[config.mk]
export PLATFORM = asap7
export DESIGN_NAME = pat_buf_sched
export DESIGN_NICKNAME = d
export VERILOG_FILES = /design/src/rtl/pat_buf_sched.sv
export SDC_FILE = /design/constraint.sdc
export NUM_CORES = 1
export LEC_CHECK = 0
export ABC_AREA = 1
export BUFFER_PORTS_ARGS = -buffer_cell BUFx3_ASAP7_75t_R
export CORE_MARGIN = 1.5
export CORE_UTILIZATION = 49
export CORNER = BC
export DETAILED_ROUTE_END_ITERATION = 16
export PLACE_DENSITY = 0.73
export RECOVER_POWER = 50
export SLEW_MARGIN = 20
export SYNTH_ARGS = -nofsm -noshare
export SYNTH_HDL_FRONTEND = slang
export SYNTH_SLANG_ARGS = --single-unit
export TNS_END_PERCENT = 1
[constraint.sdc]
# times in ps, capacitances in fF
create_clock -name clk -period 310 [get_ports clk]
set_input_delay 31 -clock clk [delete_from_list [all_inputs] [get_ports clk]]
set_output_delay 31 -clock clk [all_outputs]
set_load 0.5 [all_outputs]
[src/rtl/pat_buf_sched.sv]
// rtl/pat_buf_sched.sv - pattern field-buffer ownership scheduler and RAM arbiter
// Optional: define PAT_BUF_SCHED_ERR_EN to add the sticky err[3:0] port.
module pat_buf_sched #(
    parameter int NUM_BUFS     = 8,
    parameter int BUFP_WIDTH   = 3,
    parameter int FIELDP_WIDTH = 5,
    parameter int BUFFER_WIDTH = 8
) (
    input  logic                               clk,
    input  logic                               reset,
    input  logic                               host_alloc,
    output logic                               host_alloc_ok,
    output logic [BUFP_WIDTH-1:0]              host_alloc_buf,
    input  logic                               host_commit,
    input  logic                               host_release,
    input  logic                               host_req,
    input  logic                               host_we,
    input  logic [BUFP_WIDTH-1:0]              host_buf,
    input  logic [FIELDP_WIDTH-1:0]            host_field,
    input  logic [BUFFER_WIDTH-1:0]            host_wdata,
    output logic                               host_gnt,
    input  logic                               pat_claim,
    output logic                               pat_claim_ok,
    output logic [BUFP_WIDTH-1:0]              pat_bufp,
    output logic                               pat_busy,
    input  logic                               pat_done,
    input  logic                               pat_req,
    input  logic                               pat_we,
    input  logic [FIELDP_WIDTH-1:0]            pat_fieldp,
    input  logic [FIELDP_WIDTH-1:0]            pat_fieldwp,
    input  logic [BUFFER_WIDTH-1:0]            pat_wdata,
    output logic                               pat_gnt,
    output logic [BUFFER_WIDTH-1:0]            rdata,
    output logic                               host_rvalid,
    output logic                               pat_rvalid,
    output logic                               ram_en,
    output logic                               ram_we,
    output logic [BUFP_WIDTH+FIELDP_WIDTH-1:0] ram_adr,
    output logic [BUFFER_WIDTH-1:0]            ram_wdata,
    input  logic [BUFFER_WIDTH-1:0]            ram_rdata
`ifdef PAT_BUF_SCHED_ERR_EN
    ,
    output logic [3:0]                         err
`endif
);

    localparam int CNT_W = BUFP_WIDTH + 1;

    typedef enum logic [1:0] {
        ST_FREE  = 2'd0,
        ST_HOST  = 2'd1,
        ST_READY = 2'd2,
        ST_PAT   = 2'd3
    } buf_state_t;

    buf_state_t              r_state [NUM_BUFS];
    logic [BUFP_WIDTH-1:0]   r_q [NUM_BUFS];
    logic [BUFP_WIDTH-1:0]   r_head;
    logic [BUFP_WIDTH-1:0]   r_tail;
    logic [CNT_W-1:0]        r_count;
    logic                    r_pat_busy;
    logic [BUFP_WIDTH-1:0]   r_pat_bufp;
    logic                    r_rr_pat;
    logic                    r_host_rd;
    logic                    r_pat_rd;

    logic                    w_free_found;
    logic [BUFP_WIDTH-1:0]   w_free_idx;
    logic                    w_host_owns;
    logic                    w_commit;
    logic                    w_release;
    logic                    w_claim;
    logic                    w_done;
    logic                    w_host_legal;
    logic                    w_pat_legal;
    logic                    w_host_gnt;
    logic                    w_pat_gnt;
    logic [FIELDP_WIDTH-1:0] w_pat_field;
    logic [CNT_W-1:0]        w_push;
    logic [CNT_W-1:0]        w_pop;

    // Scan downwards so the last hit is the lowest free index.
    always_comb begin
        w_free_found = 1'b0;
        w_free_idx   = '0;
        for (int i = NUM_BUFS - 1; i >= 0; i--) begin
            if (r_state[i] == ST_FREE) begin
                w_free_found = 1'b1;
                w_free_idx   = BUFP_WIDTH'(i);
            end
        end
    end

    assign w_host_owns  = (r_state[host_buf] == ST_HOST);
    assign w_commit     = !reset && host_commit && w_host_owns;
    assign w_release    = !reset && host_release && w_host_owns && !host_commit;
    assign w_claim      = !reset && pat_claim && (r_count != '0) && !r_pat_busy;
    assign w_done       = !reset && pat_done && r_pat_busy;
    assign w_host_legal = !reset && host_req && w_host_owns;
    assign w_pat_legal  = !reset && pat_req && r_pat_busy;
    assign w_pat_field  = pat_we ? pat_fieldwp : pat_fieldp;
    assign w_push       = {{(CNT_W-1){1'b0}}, w_commit};
    assign w_pop        = {{(CNT_W-1){1'b0}}, w_claim};

    always_comb begin
        w_host_gnt = w_host_legal;
        w_pat_gnt  = w_pat_legal;
        if (w_host_legal && w_pat_legal) begin
            w_host_gnt = !r_rr_pat;
            w_pat_gnt  = r_rr_pat;
        end
    end

    assign host_alloc_ok  = !reset && host_alloc && w_free_found;
    assign host_alloc_buf = w_free_idx;
    assign host_gnt       = w_host_gnt;
    assign pat_gnt        = w_pat_gnt;
    assign pat_claim_ok   = w_claim;
    assign pat_bufp       = r_pat_bufp;
    assign pat_busy       = r_pat_busy;
    assign ram_en         = w_host_gnt || w_pat_gnt;
    assign ram_we         = w_host_gnt ? host_we : (w_pat_gnt && pat_we);
    assign ram_adr        = w_host_gnt ? {host_buf, host_field} : {r_pat_bufp, w_pat_field};
    assign ram_wdata      = w_host_gnt ? host_wdata : pat_wdata;
    assign rdata          = ram_rdata;
    assign host_rvalid    = r_host_rd;
    assign pat_rvalid     = r_pat_rd;

    // Alloc, commit/release, claim and done always address distinct buffers
    // (FREE, HOST, READY and PAT respectively), so the updates never collide.
    always_ff @(posedge clk) begin
        if (reset) begin
            for (int i = 0; i < NUM_BUFS; i++) begin
                r_state[i] <= ST_FREE;
            end
            r_head     <= '0;
            r_tail     <= '0;
            r_count    <= '0;
            r_pat_busy <= 1'b0;
            r_pat_bufp <= '0;
            r_rr_pat   <= 1'b0;
            r_host_rd  <= 1'b0;
            r_pat_rd   <= 1'b0;
        end else begin
            if (host_alloc_ok) begin
                r_state[w_free_idx] <= ST_HOST;
            end
            if (w_commit) begin
                r_state[host_buf] <= ST_READY;
                r_q[r_tail]       <= host_buf;
                r_tail            <= r_tail + 1'b1;
            end else if (w_release) begin
                r_state[host_buf] <= ST_FREE;
            end
            if (w_claim) begin
                r_state[r_q[r_head]] <= ST_PAT;
                r_pat_bufp           <= r_q[r_head];
                r_pat_busy           <= 1'b1;
                r_head               <= r_head + 1'b1;
            end
            if (w_done) begin
                r_state[r_pat_bufp] <= ST_HOST;
                r_pat_busy          <= 1'b0;
            end
            r_count <= r_count + w_push - w_pop;
            if (w_host_gnt) begin
                r_rr_pat <= 1'b1;
            end else if (w_pat_gnt) begin
                r_rr_pat <= 1'b0;
            end
            r_host_rd <= w_host_gnt && !host_we;
            r_pat_rd  <= w_pat_gnt && !pat_we;
        end
    end

`ifdef PAT_BUF_SCHED_ERR_EN
    logic [3:0] r_err;

    always_ff @(posedge clk) begin
        if (reset) begin
            r_err <= '0;
        end else begin
            r_err <= r_err | {(pat_claim && r_pat_busy) || (pat_done && !r_pat_busy),
                              (host_commit || host_release) && !w_host_owns,
                              pat_req && !r_pat_busy,
                              host_req && !w_host_owns};
        end
    end

    assign err = r_err;
`endif

endmodule
==> impl_summary.log, run 1 <==
INFO  metric post_layout_nets = 684
INFO  metric power_frac_seq = 34.6%
INFO  metric cp_slowest_cell = DFFHQNx2_ASAP7_75t_R
INFO  metric grt_first_pass_wirelength = 2100 um
INFO  metric synth-async-reset-ratio = 0%
INFO  metric final_util = 59.1%
INFO  metric m4_grt_util = 2.40%
INFO  metric skew = 2.89 ps
INFO  metric worst_setup_hold_path_clk_slew = 18 ps
INFO  metric routed-via-count = 4558
INFO  metric area_growth_syn_to_layout = 16.1%
INFO  metric period_needed = 298 ps
INFO  metric grt_use_total = 7.73%
INFO  metric cp_data_arrival_time = 267 ps
INFO  metric tritoncts = built
INFO  metric synth-seq-cells = 60
INFO  metric worstSetupStartpointType = flop
INFO  metric area_contributors_post_synth = DFFHQNx1_ASAP7_75t_R 27%, NAND2x1_ASAP7_75t_R 10%, NOR2x1_ASAP7_75t_R 10%
INFO  metric r2r_setup_slk = 25 ps
INFO  metric critical_path_class = flop to output pin
INFO  metric timing.fmax = 3360 MHz
INFO  metric leakage = 0.0490 uW
INFO  metric synth.largest_area_cell = DFFHQNx1_ASAP7_75t_R
INFO  metric cts-htree-levels = 3
INFO  metric detail_route.wirelength = 1310 um
INFO  metric drt_first_iter_violations = 75
INFO  metric floorplan.initialDensity = 50.9%
INFO  metric timing.final.setup_violations = 0
INFO  metric grt.m2_usage = 16.5%
INFO  metric endpoint_class_of_the_critical_path = output pin
INFO  metric p_total = 1230 uW
INFO  metric fin_area = 74.5 um^2
INFO  metric boundaryPins = 92
INFO  metric worst_ep_required_time = 279 ps
INFO  metric post-synth-top-area-fraction = 27.3%
INFO  metric slew-limit-headroom = 70.0%
INFO  metric crit_buf_inv = 4
INFO  metric cap_viol_max_count = 0
INFO  metric path_max_fanout = 9
INFO  metric gpl_wtd_cong = 0.536
INFO  metric share_clk_of_total_power = 25.5%
INFO  metric floorplan.die_area = 209 um^2
INFO  metric grtUsagem3 = 15.9%
INFO  metric detailed_place.area = 71.1 um^2
INFO  metric synth.net_count = 604
INFO  metric place.port_buffers = 75
INFO  metric grt_overflow = 0
INFO  metric route.antenna.remaining_nets = 0
INFO  metric routedWlPerCell = 1.83 um
INFO  metric post_synth_inst_count = 550
INFO  metric power_frac_comb = 39.9%
INFO  metric cts_inserted_buffers = 9
INFO  metric chipHeight = 14.4 um
INFO  metric clk_latency = 47 ps
INFO  metric status = finished, final reports clean
INFO  metric ir_worst_vdd = 4920 uV
INFO  metric route.detailed.vias_per_inst = 6.36
INFO  metric synth-warning-count = 1
INFO  metric synth_top_flop_cell = DFFHQNx1_ASAP7_75t_R
INFO  metric max_stage_delay = 53 ps
INFO  metric seq_area_frac_synth = 27.3%
INFO  metric rsz0062_at_grt = no
INFO  metric worst-slew-pin-transition = 96.0 ps
INFO  metric timing.critical_path.max_delay_family = simple AND/OR/NAND/NOR gates
INFO  metric detailed_place_hpwl = 1060 um
INFO  metric timing.hold.worst.class = primary input to flop
INFO  metric clock_root_buffer = BUFx4_ASAP7_75t_R
INFO  metric internal_power = 772 uW
INFO  metric post_synth_num_cell_types = 29
INFO  metric antenna_cells = 0
INFO  metric placementRows = 41
INFO  metric grt_busiest_layer = M2
INFO  metric floorplan_die_width = 14.4 um
INFO  metric power.share.switching = 37.2%
INFO  metric cp_common_cell = NAND2x2_ASAP7_75t_R
INFO  metric core = 126 um^2
INFO  metric netSwitchingPower = 457 uW
INFO  metric timing_max_transition_violations_final = 0
INFO  metric largest_net_degree_at_the_start_of_global_routing = 36
INFO  metric setup_total_negative_slack = 0 ps
INFO  metric avgSynthCellArea = 0.117 um^2
INFO  metric post_synth_most_frequent_cells = 74 x NAND2x1_ASAP7_75t_R, 74 x NOR2x1_ASAP7_75t_R, 72 x INVx1_ASAP7_75t_R
INFO  metric tritoncts_num_sinks = 60
INFO  metric final_standard_cell_count_with_taps_included_and_fillers_excluded = 717
INFO  metric dp.cells = 688
INFO  metric grt_pass1_vias = 4394
INFO  metric post_synthesis_instance_area = 64.2 um^2
INFO  metric pwr_density_cell = 16500 mW/mm^2
INFO  metric layout-drive-gt1-share = 32.8%
INFO  metric final_hold_violation_count = 0
INFO  metric final.period_utilization = 96.1%
INFO  metric drt_first_pass_iters = 4
INFO  metric cts_max_path_buffers = 2
INFO  metric critical_path.cell_chain = NAND2x2 > INVx1 > NOR2x1 > NOR2x2 > NAND2x2 > NOR2x2 > NAND2x2 > AOI211x1 > BUFx6f > BUFx4f > NOR2x1 > AO21x1 > BUFx3
INFO  metric residual_drc_count = 0
-- metal layers --
| metal | routed length, um | vias up | part of all wire [%] |
|---|---|---|---|
| M1 | - | 1892 | - |
| M2 | 505 | 2369 | 38 |
| M3 | 650 | 212 | 50 |
| M4 | 85 | 85 | 6.5 |
| M5 | 71 | 0 | 5.4 |
| M6 | 0 | 0 | 0 |
| M7 | 0 | - | 0 |
-- per-stage QoR --
stage / setup WS, ps / hold WS (ps)
2_1_floorplan: 64.5 / 33.5
3_3_place_gp: 20.6 / 38.4
3_5_place_dp: 20.2 / 38.4
4_1_cts: 0.879 / 3.63
5_1_grt: 1.45 / 2.83
6_report: 12.2 / 4.49
-- kinds of logic (layout without fill, tap and decap cells) --
logic type	count (synthesis)	in the layout	share of synthesized area, %
XOR/XNOR	2	2	0.500
AND/OR/NAND/NOR	243	243	38.1
flip-flops	60	60	27.3
adder cells (fa/ha/maj)	1	1	0.318
buffers and inverters	103	188	9.82
AO/OA/AOI/OAI	141	141	24.0
-- placed cells by master (no fill, tap or decap), types with 2 or more instances in the layout --
cell type,instances
AOI211x1_ASAP7_75t_R,5
XOR2x2_ASAP7_75t_R,2
AO21x1_ASAP7_75t_R,31
DFFHQNx2_ASAP7_75t_R,3
NAND2x2_ASAP7_75t_R,14
AO21x2_ASAP7_75t_R,5
OA21x2_ASAP7_75t_R,27
BUFx3_ASAP7_75t_R,74
AND3x1_ASAP7_75t_R,13
DFFHQNx1_ASAP7_75t_R,57
OR2x2_ASAP7_75t_R,3
INVx1_ASAP7_75t_R,72
INVx2_ASAP7_75t_R,5
BUFx2_ASAP7_75t_R,14
BUFx4_ASAP7_75t_R,9
BUFx4f_ASAP7_75t_R,2
AND2x2_ASAP7_75t_R,29
BUFx6f_ASAP7_75t_R,2
NAND3x1_ASAP7_75t_R,10
INVx5_ASAP7_75t_R,2
NOR3x1_ASAP7_75t_R,12
AOI21x1_ASAP7_75t_R,41
NOR2x1_ASAP7_75t_R,76
NOR2x2_ASAP7_75t_R,8
NAND2x1_ASAP7_75t_R,76
BUFx24_ASAP7_75t_R,2
OAI21x1_ASAP7_75t_R,31
-- power by group through the flow --
stage                     logic (uW)  clock network (uW)  registers (uW)
after floorplan                  402                   0             425
after global placement           477                   0             436
after detailed placement         480                   0             437
after CTS                        483                 316             425
after global routing             515                 324             428
final                            491                 313             425
-- final timing paths --
| path | start | end | cells past startpoint |
|---|---|---|---|
| min reg2reg | r_state[7][0]$_SDFFE_PP1P_ | r_state[7][0]$_SDFFE_PP1P_ | 1 |
| max reg2reg | r_state[6][1]$_DFFE_PP_ | r_q[3][1]$_DFFE_PP_ | 12 |
| min | pat_we | pat_rvalid$_SDFF_PP0_ | 3 |
| max | r_state[6][1]$_DFFE_PP_ | ram_adr[1] | 13 |
-- state kept, by name (all words and copies together), names as in the netlist, named ones only --
name and count:
r_head 3, r_q 24, r_tail 3, r_count 4, pat_rvalid 1, host_rvalid 1
r_rr_pat 1, pat_busy 1, pat_bufp 3, r_state 16
-- tightest hold or removal path, delay by kind of cell --
family / cells / cell delay [ps]
buffers and inverters: 2 / 24
AND/OR/NAND/NOR: 1 / 9
-- final cells by class --
cell class,count,area (um^2)
clock buffers,12,2.03
clock inverters,4,0.394
fillers,677,51.6
inverters,79,3.78
multi-input cells,387,40.1
flip-flops and latches,60,17.5
well taps,82,2.39
repair buffers,93,8.22
-- what timing repair did --
action | in CTS | in global routing
pin swaps | 0 | 2
setup buffers | 0 | 8
hold buffers | 2 | 0
gates resized for setup | 1 | 10
setup endpoints to repair | 3 | 17
cloned | 0 | 3
hold endpoints to repair | 2 | 0
No activity file was read; power rests on OpenSTA's default activity.
==> run 2: changes to the inputs <==
--- a/config.mk
+++ b/config.mk
@@ -5,13 +5,12 @@
 export SDC_FILE = /design/constraint.sdc
 export NUM_CORES = 1
 export LEC_CHECK = 0
-export ABC_AREA = 1
 export BUFFER_PORTS_ARGS = -buffer_cell BUFx3_ASAP7_75t_R
 export CORE_MARGIN = 1.5
 export CORE_UTILIZATION = 49
 export CORNER = BC
 export DETAILED_ROUTE_END_ITERATION = 16
-export PLACE_DENSITY = 0.73
+export PLACE_DENSITY = 0.74
 export RECOVER_POWER = 50
 export SLEW_MARGIN = 20
 export SYNTH_ARGS = -nofsm -noshare
==> impl_summary.log, run 2 <==
INFO  metric netSwitchingPower = 354 uW
INFO  metric timing_max_transition_violations_final = 0
INFO  metric largest_net_degree_at_the_start_of_global_routing = 28
INFO  metric final_cell_mix = 77 x BUFx3_ASAP7_75t_R, 57 x DFFHQNx1_ASAP7_75t_R, 55 x NAND2x1_ASAP7_75t_R
INFO  metric floorplan.initialDensity = 50.9%
INFO  metric timing.fmax = 3250 MHz
INFO  metric route.antenna.remaining_nets = 0
INFO  metric fin_area = 64.6 um^2
INFO  metric leakage = 0.0445 uW
INFO  metric worstSetupStartpointType = flop
INFO  metric final.period_utilization = 99.2%
INFO  metric post_synthesis_instance_area = 55.3 um^2
INFO  metric grt_use_total = 7.87%
INFO  metric reg2reg_from = r_state[3][0]$_SDFFE_PP1P_
INFO  metric crit_buf_inv = 2
INFO  metric routed-via-count = 4266
INFO  metric area_contributors_post_synth = DFFHQNx1_ASAP7_75t_R 32%, NAND2x1_ASAP7_75t_R 8.7%, AND2x2_ASAP7_75t_R 5.4%
INFO  metric boundaryPins = 92
INFO  metric floorplan.die_area = 186 um^2
INFO  metric residual_drc_count = 0
INFO  metric post_synth_num_cell_types = 38
INFO  metric ir_worst_vdd = 6470 uV
INFO  metric chipHeight = 13.6 um
INFO  metric avgSynthCellArea = 0.122 um^2
INFO  metric floorplan_die_width = 13.6 um
INFO  metric rr_worst_depth = 10
INFO  metric area_growth_syn_to_layout = 16.8%
INFO  metric skew = 3.28 ps
INFO  metric max_reg_flops = 24
INFO  metric top_regs = r_q x24, r_state x16, r_count x4
INFO  metric cap_viol_max_count = 0
INFO  metric min-delay-start = reset
INFO  metric path_max_fanout = 18
INFO  metric critical_path.cell_chain = NAND2x1 > OA211x2 > OR3x1 > AND4x2 > NAND2x2 > OR3x2 > INVx8 > AND2x2 > AO21x1 > BUFx3
INFO  metric detailed_place_hpwl = 932 um
INFO  metric routedWlPerCell = 2.02 um
INFO  metric fillCellCount = 579
INFO  metric critical_path_class = flop to output pin
INFO  metric tritoncts_num_sinks = 60
INFO  metric cts_inserted_buffers = 9
INFO  metric grt_overflow = 0
INFO  metric internal_power = 782 uW
INFO  metric holdPathStages = 2
INFO  metric m4_grt_util = 2.34%
INFO  metric drt_first_iter_violations = 115
INFO  metric place.port_buffers = 75
INFO  metric clock_root_buffer = BUFx2_ASAP7_75t_R
INFO  metric synth-async-reset-ratio = 0%
INFO  metric timing.critical_path.max_delay_family = simple AND/OR/NAND/NOR gates
INFO  metric endpoint_class_of_the_critical_path = output pin
INFO  metric commonest_non_fill_non_tap_cell_in_the_layout = BUFx3_ASAP7_75t_R
INFO  metric pwr_density_cell = 17600 mW/mm^2
INFO  metric final.hold.worst_slack = 4.41 ps
INFO  metric grtUsagem3 = 17.0%
INFO  metric r2r_setup_slk = 45 ps
INFO  metric worst-slew-pin-transition = 70.6 ps
INFO  metric setup_total_negative_slack = 0 ps
INFO  metric grt.m2_usage = 16.5%
INFO  metric timing.final.setup_violations = 0
INFO  metric max_stage_delay = 47 ps
INFO  metric power.share.switching = 31.2%
INFO  metric post_synth_most_frequent_cells = 60 x DFFHQNx1_ASAP7_75t_R, 55 x NAND2x1_ASAP7_75t_R, 45 x INVx1_ASAP7_75t_R
INFO  metric cp_data_arrival_time = 277 ps
INFO  metric synth-warning-count = 1
INFO  metric period_needed = 308 ps
INFO  metric antenna_cells = 0
INFO  metric worstReg2RegEnd = r_count[2]$_SDFF_PP0_
INFO  metric post_synth_inst_count = 454
INFO  metric gpl_wtd_cong = 0.531
INFO  metric share_clk_of_total_power = 25.9%
INFO  metric grt_busiest_layer = M3
INFO  metric cp_slowest_cell = DFFHQNx1_ASAP7_75t_R
INFO  metric power_frac_seq = 37.4%
INFO  metric detail_route.wirelength = 1220 um
INFO  metric tritoncts = built
INFO  metric synth.net_count = 508
INFO  metric worst_setup_hold_path_clk_slew = 24 ps
INFO  metric drt_first_pass_iters = 3
INFO  metric route.detailed.vias_per_inst = 7.06
INFO  metric final_standard_cell_count_with_taps_included_and_fillers_excluded = 604
INFO  metric layout-drive-gt1-share = 41.9%
INFO  metric core = 109 um^2
INFO  metric rsz0062_at_grt = yes
INFO  metric largest_register = r_q
INFO  metric detailed_place.area = 61.8 um^2
INFO  metric critical_path_depth = 10
INFO  metric post-synth-top-count-cell = DFFHQNx1_ASAP7_75t_R
INFO  metric power_frac_comb = 36.6%
INFO  metric slew-limit-headroom = 77.9%
INFO  metric worst_ep_required_time = 279 ps
INFO  metric placementRows = 38
INFO  metric critical_path_launch_point = r_state[3][0]$_SDFFE_PP1P_
INFO  metric final_util = 59.5%
INFO  metric synth_top_flop_cell = DFFHQNx1_ASAP7_75t_R
INFO  metric seq_area_frac_synth = 31.7%
INFO  metric post_layout_nets = 578
INFO  metric cts-htree-levels = 3
INFO  metric grt_first_pass_wirelength = 1870 um
INFO  metric status = finished, final reports clean
INFO  metric post-synth-top-area-fraction = 31.7%
INFO  metric dp.cells = 582
INFO  metric timing.hold.worst.class = primary input to flop
INFO  metric synth.largest_area_cell = DFFHQNx1_ASAP7_75t_R
INFO  metric clk_latency = 45 ps
INFO  metric cts_max_path_buffers = 2
INFO  metric synth-seq-cells = 60
INFO  metric final_hold_violation_count = 0
INFO  metric grt_pass1_vias = 3978
INFO  metric endpoint_of_the_worst_hold_path = r_count[3]$_SDFF_PP0_
## run 2: changes by cell type after synthesis, moves of 11 or more
cell / previous run / this run
NOR2x1_ASAP7_75t_R: 74 / 23
AOI21x1_ASAP7_75t_R: 41 / 14
INVx1_ASAP7_75t_R: 72 / 45
OAI21x1_ASAP7_75t_R: 31 / 5
NAND2x1_ASAP7_75t_R: 74 / 55
OA211x2_ASAP7_75t_R: 0 / 16
NAND2x2_ASAP7_75t_R: 16 / 1
OR3x1_ASAP7_75t_R: 0 / 13
AO32x1_ASAP7_75t_R: 0 / 11
## run 2: logic make-up (layout without fill, tap and decap cells)
logic type	after synthesis	count (layout)	synth area share [%]
AO/OA/AOI/OAI	132	132	26.9
XOR/XNOR	6	6	1.74
flip-flops	60	60	31.7
AND/OR/NAND/NOR	178	178	30.1
adder cells (fa/ha/maj)	1	1	0.369
buffers and inverters	77	151	9.23
## run 2: power by group through the flow
stage	Combinational, uW	Clock, uW	Sequential (uW)
detailed placement	406	0	440
CTS	419	296	425
global placement	403	0	440
finish	416	295	425
floorplan	324	0	432
global route	433	306	428
## run 2: how the worst max path moves through the flow
stage	to	slack, ps
final	ram_adr[0]	2
after global routing	ram_adr[7]	-4
after CTS	ram_adr[6]	2
after detailed placement	r_count[2]$_SDFF_PP0_	18
after global placement	r_count[2]$_SDFF_PP0_	21
after floorplan	r_count[2]$_SDFF_PP0_	37
## run 2: per-layer routing
| layer | wire [um] | vias up |
|---|---|---|
| M1 | - | 1695 |
| M2 | 456 | 2256 |
| M3 | 605 | 240 |
| M4 | 102 | 69 |
| M5 | 53 | 6 |
| M6 | 0 | 0 |
| M7 | 0 | - |
## run 2: per-stage QoR
step	total power [uW]	worst slack, ps
2_1_floorplan	757	37.5
4_1_cts	1140	2.22
3_5_place_dp	846	17.7
6_report	1140	2.38
3_3_place_gp	843	20.9
5_1_grt	1170	-4.25
## run 2: area by class of cell
class,instances,area [um^2],share of cell area [%]
Timing Repair Buffer,90,7.76,12.0
Clock buffer,15,2.23,3.46
Tap cell,76,2.22,3.43
Inverter,46,2.11,3.27
Sequential cell,60,17.5,27.2
Multi-Input combinational cell,317,32.7,50.7
## run 2: repair_timing
action                                  4_1_cts  5_1_grt
pin swaps                                     0        1
setup buffers                                 5        0
resized for setup                             5        2
endpoints found under the hold margin         1        1
endpoints found under the setup margin       16       17
hold buffers                                  1        1
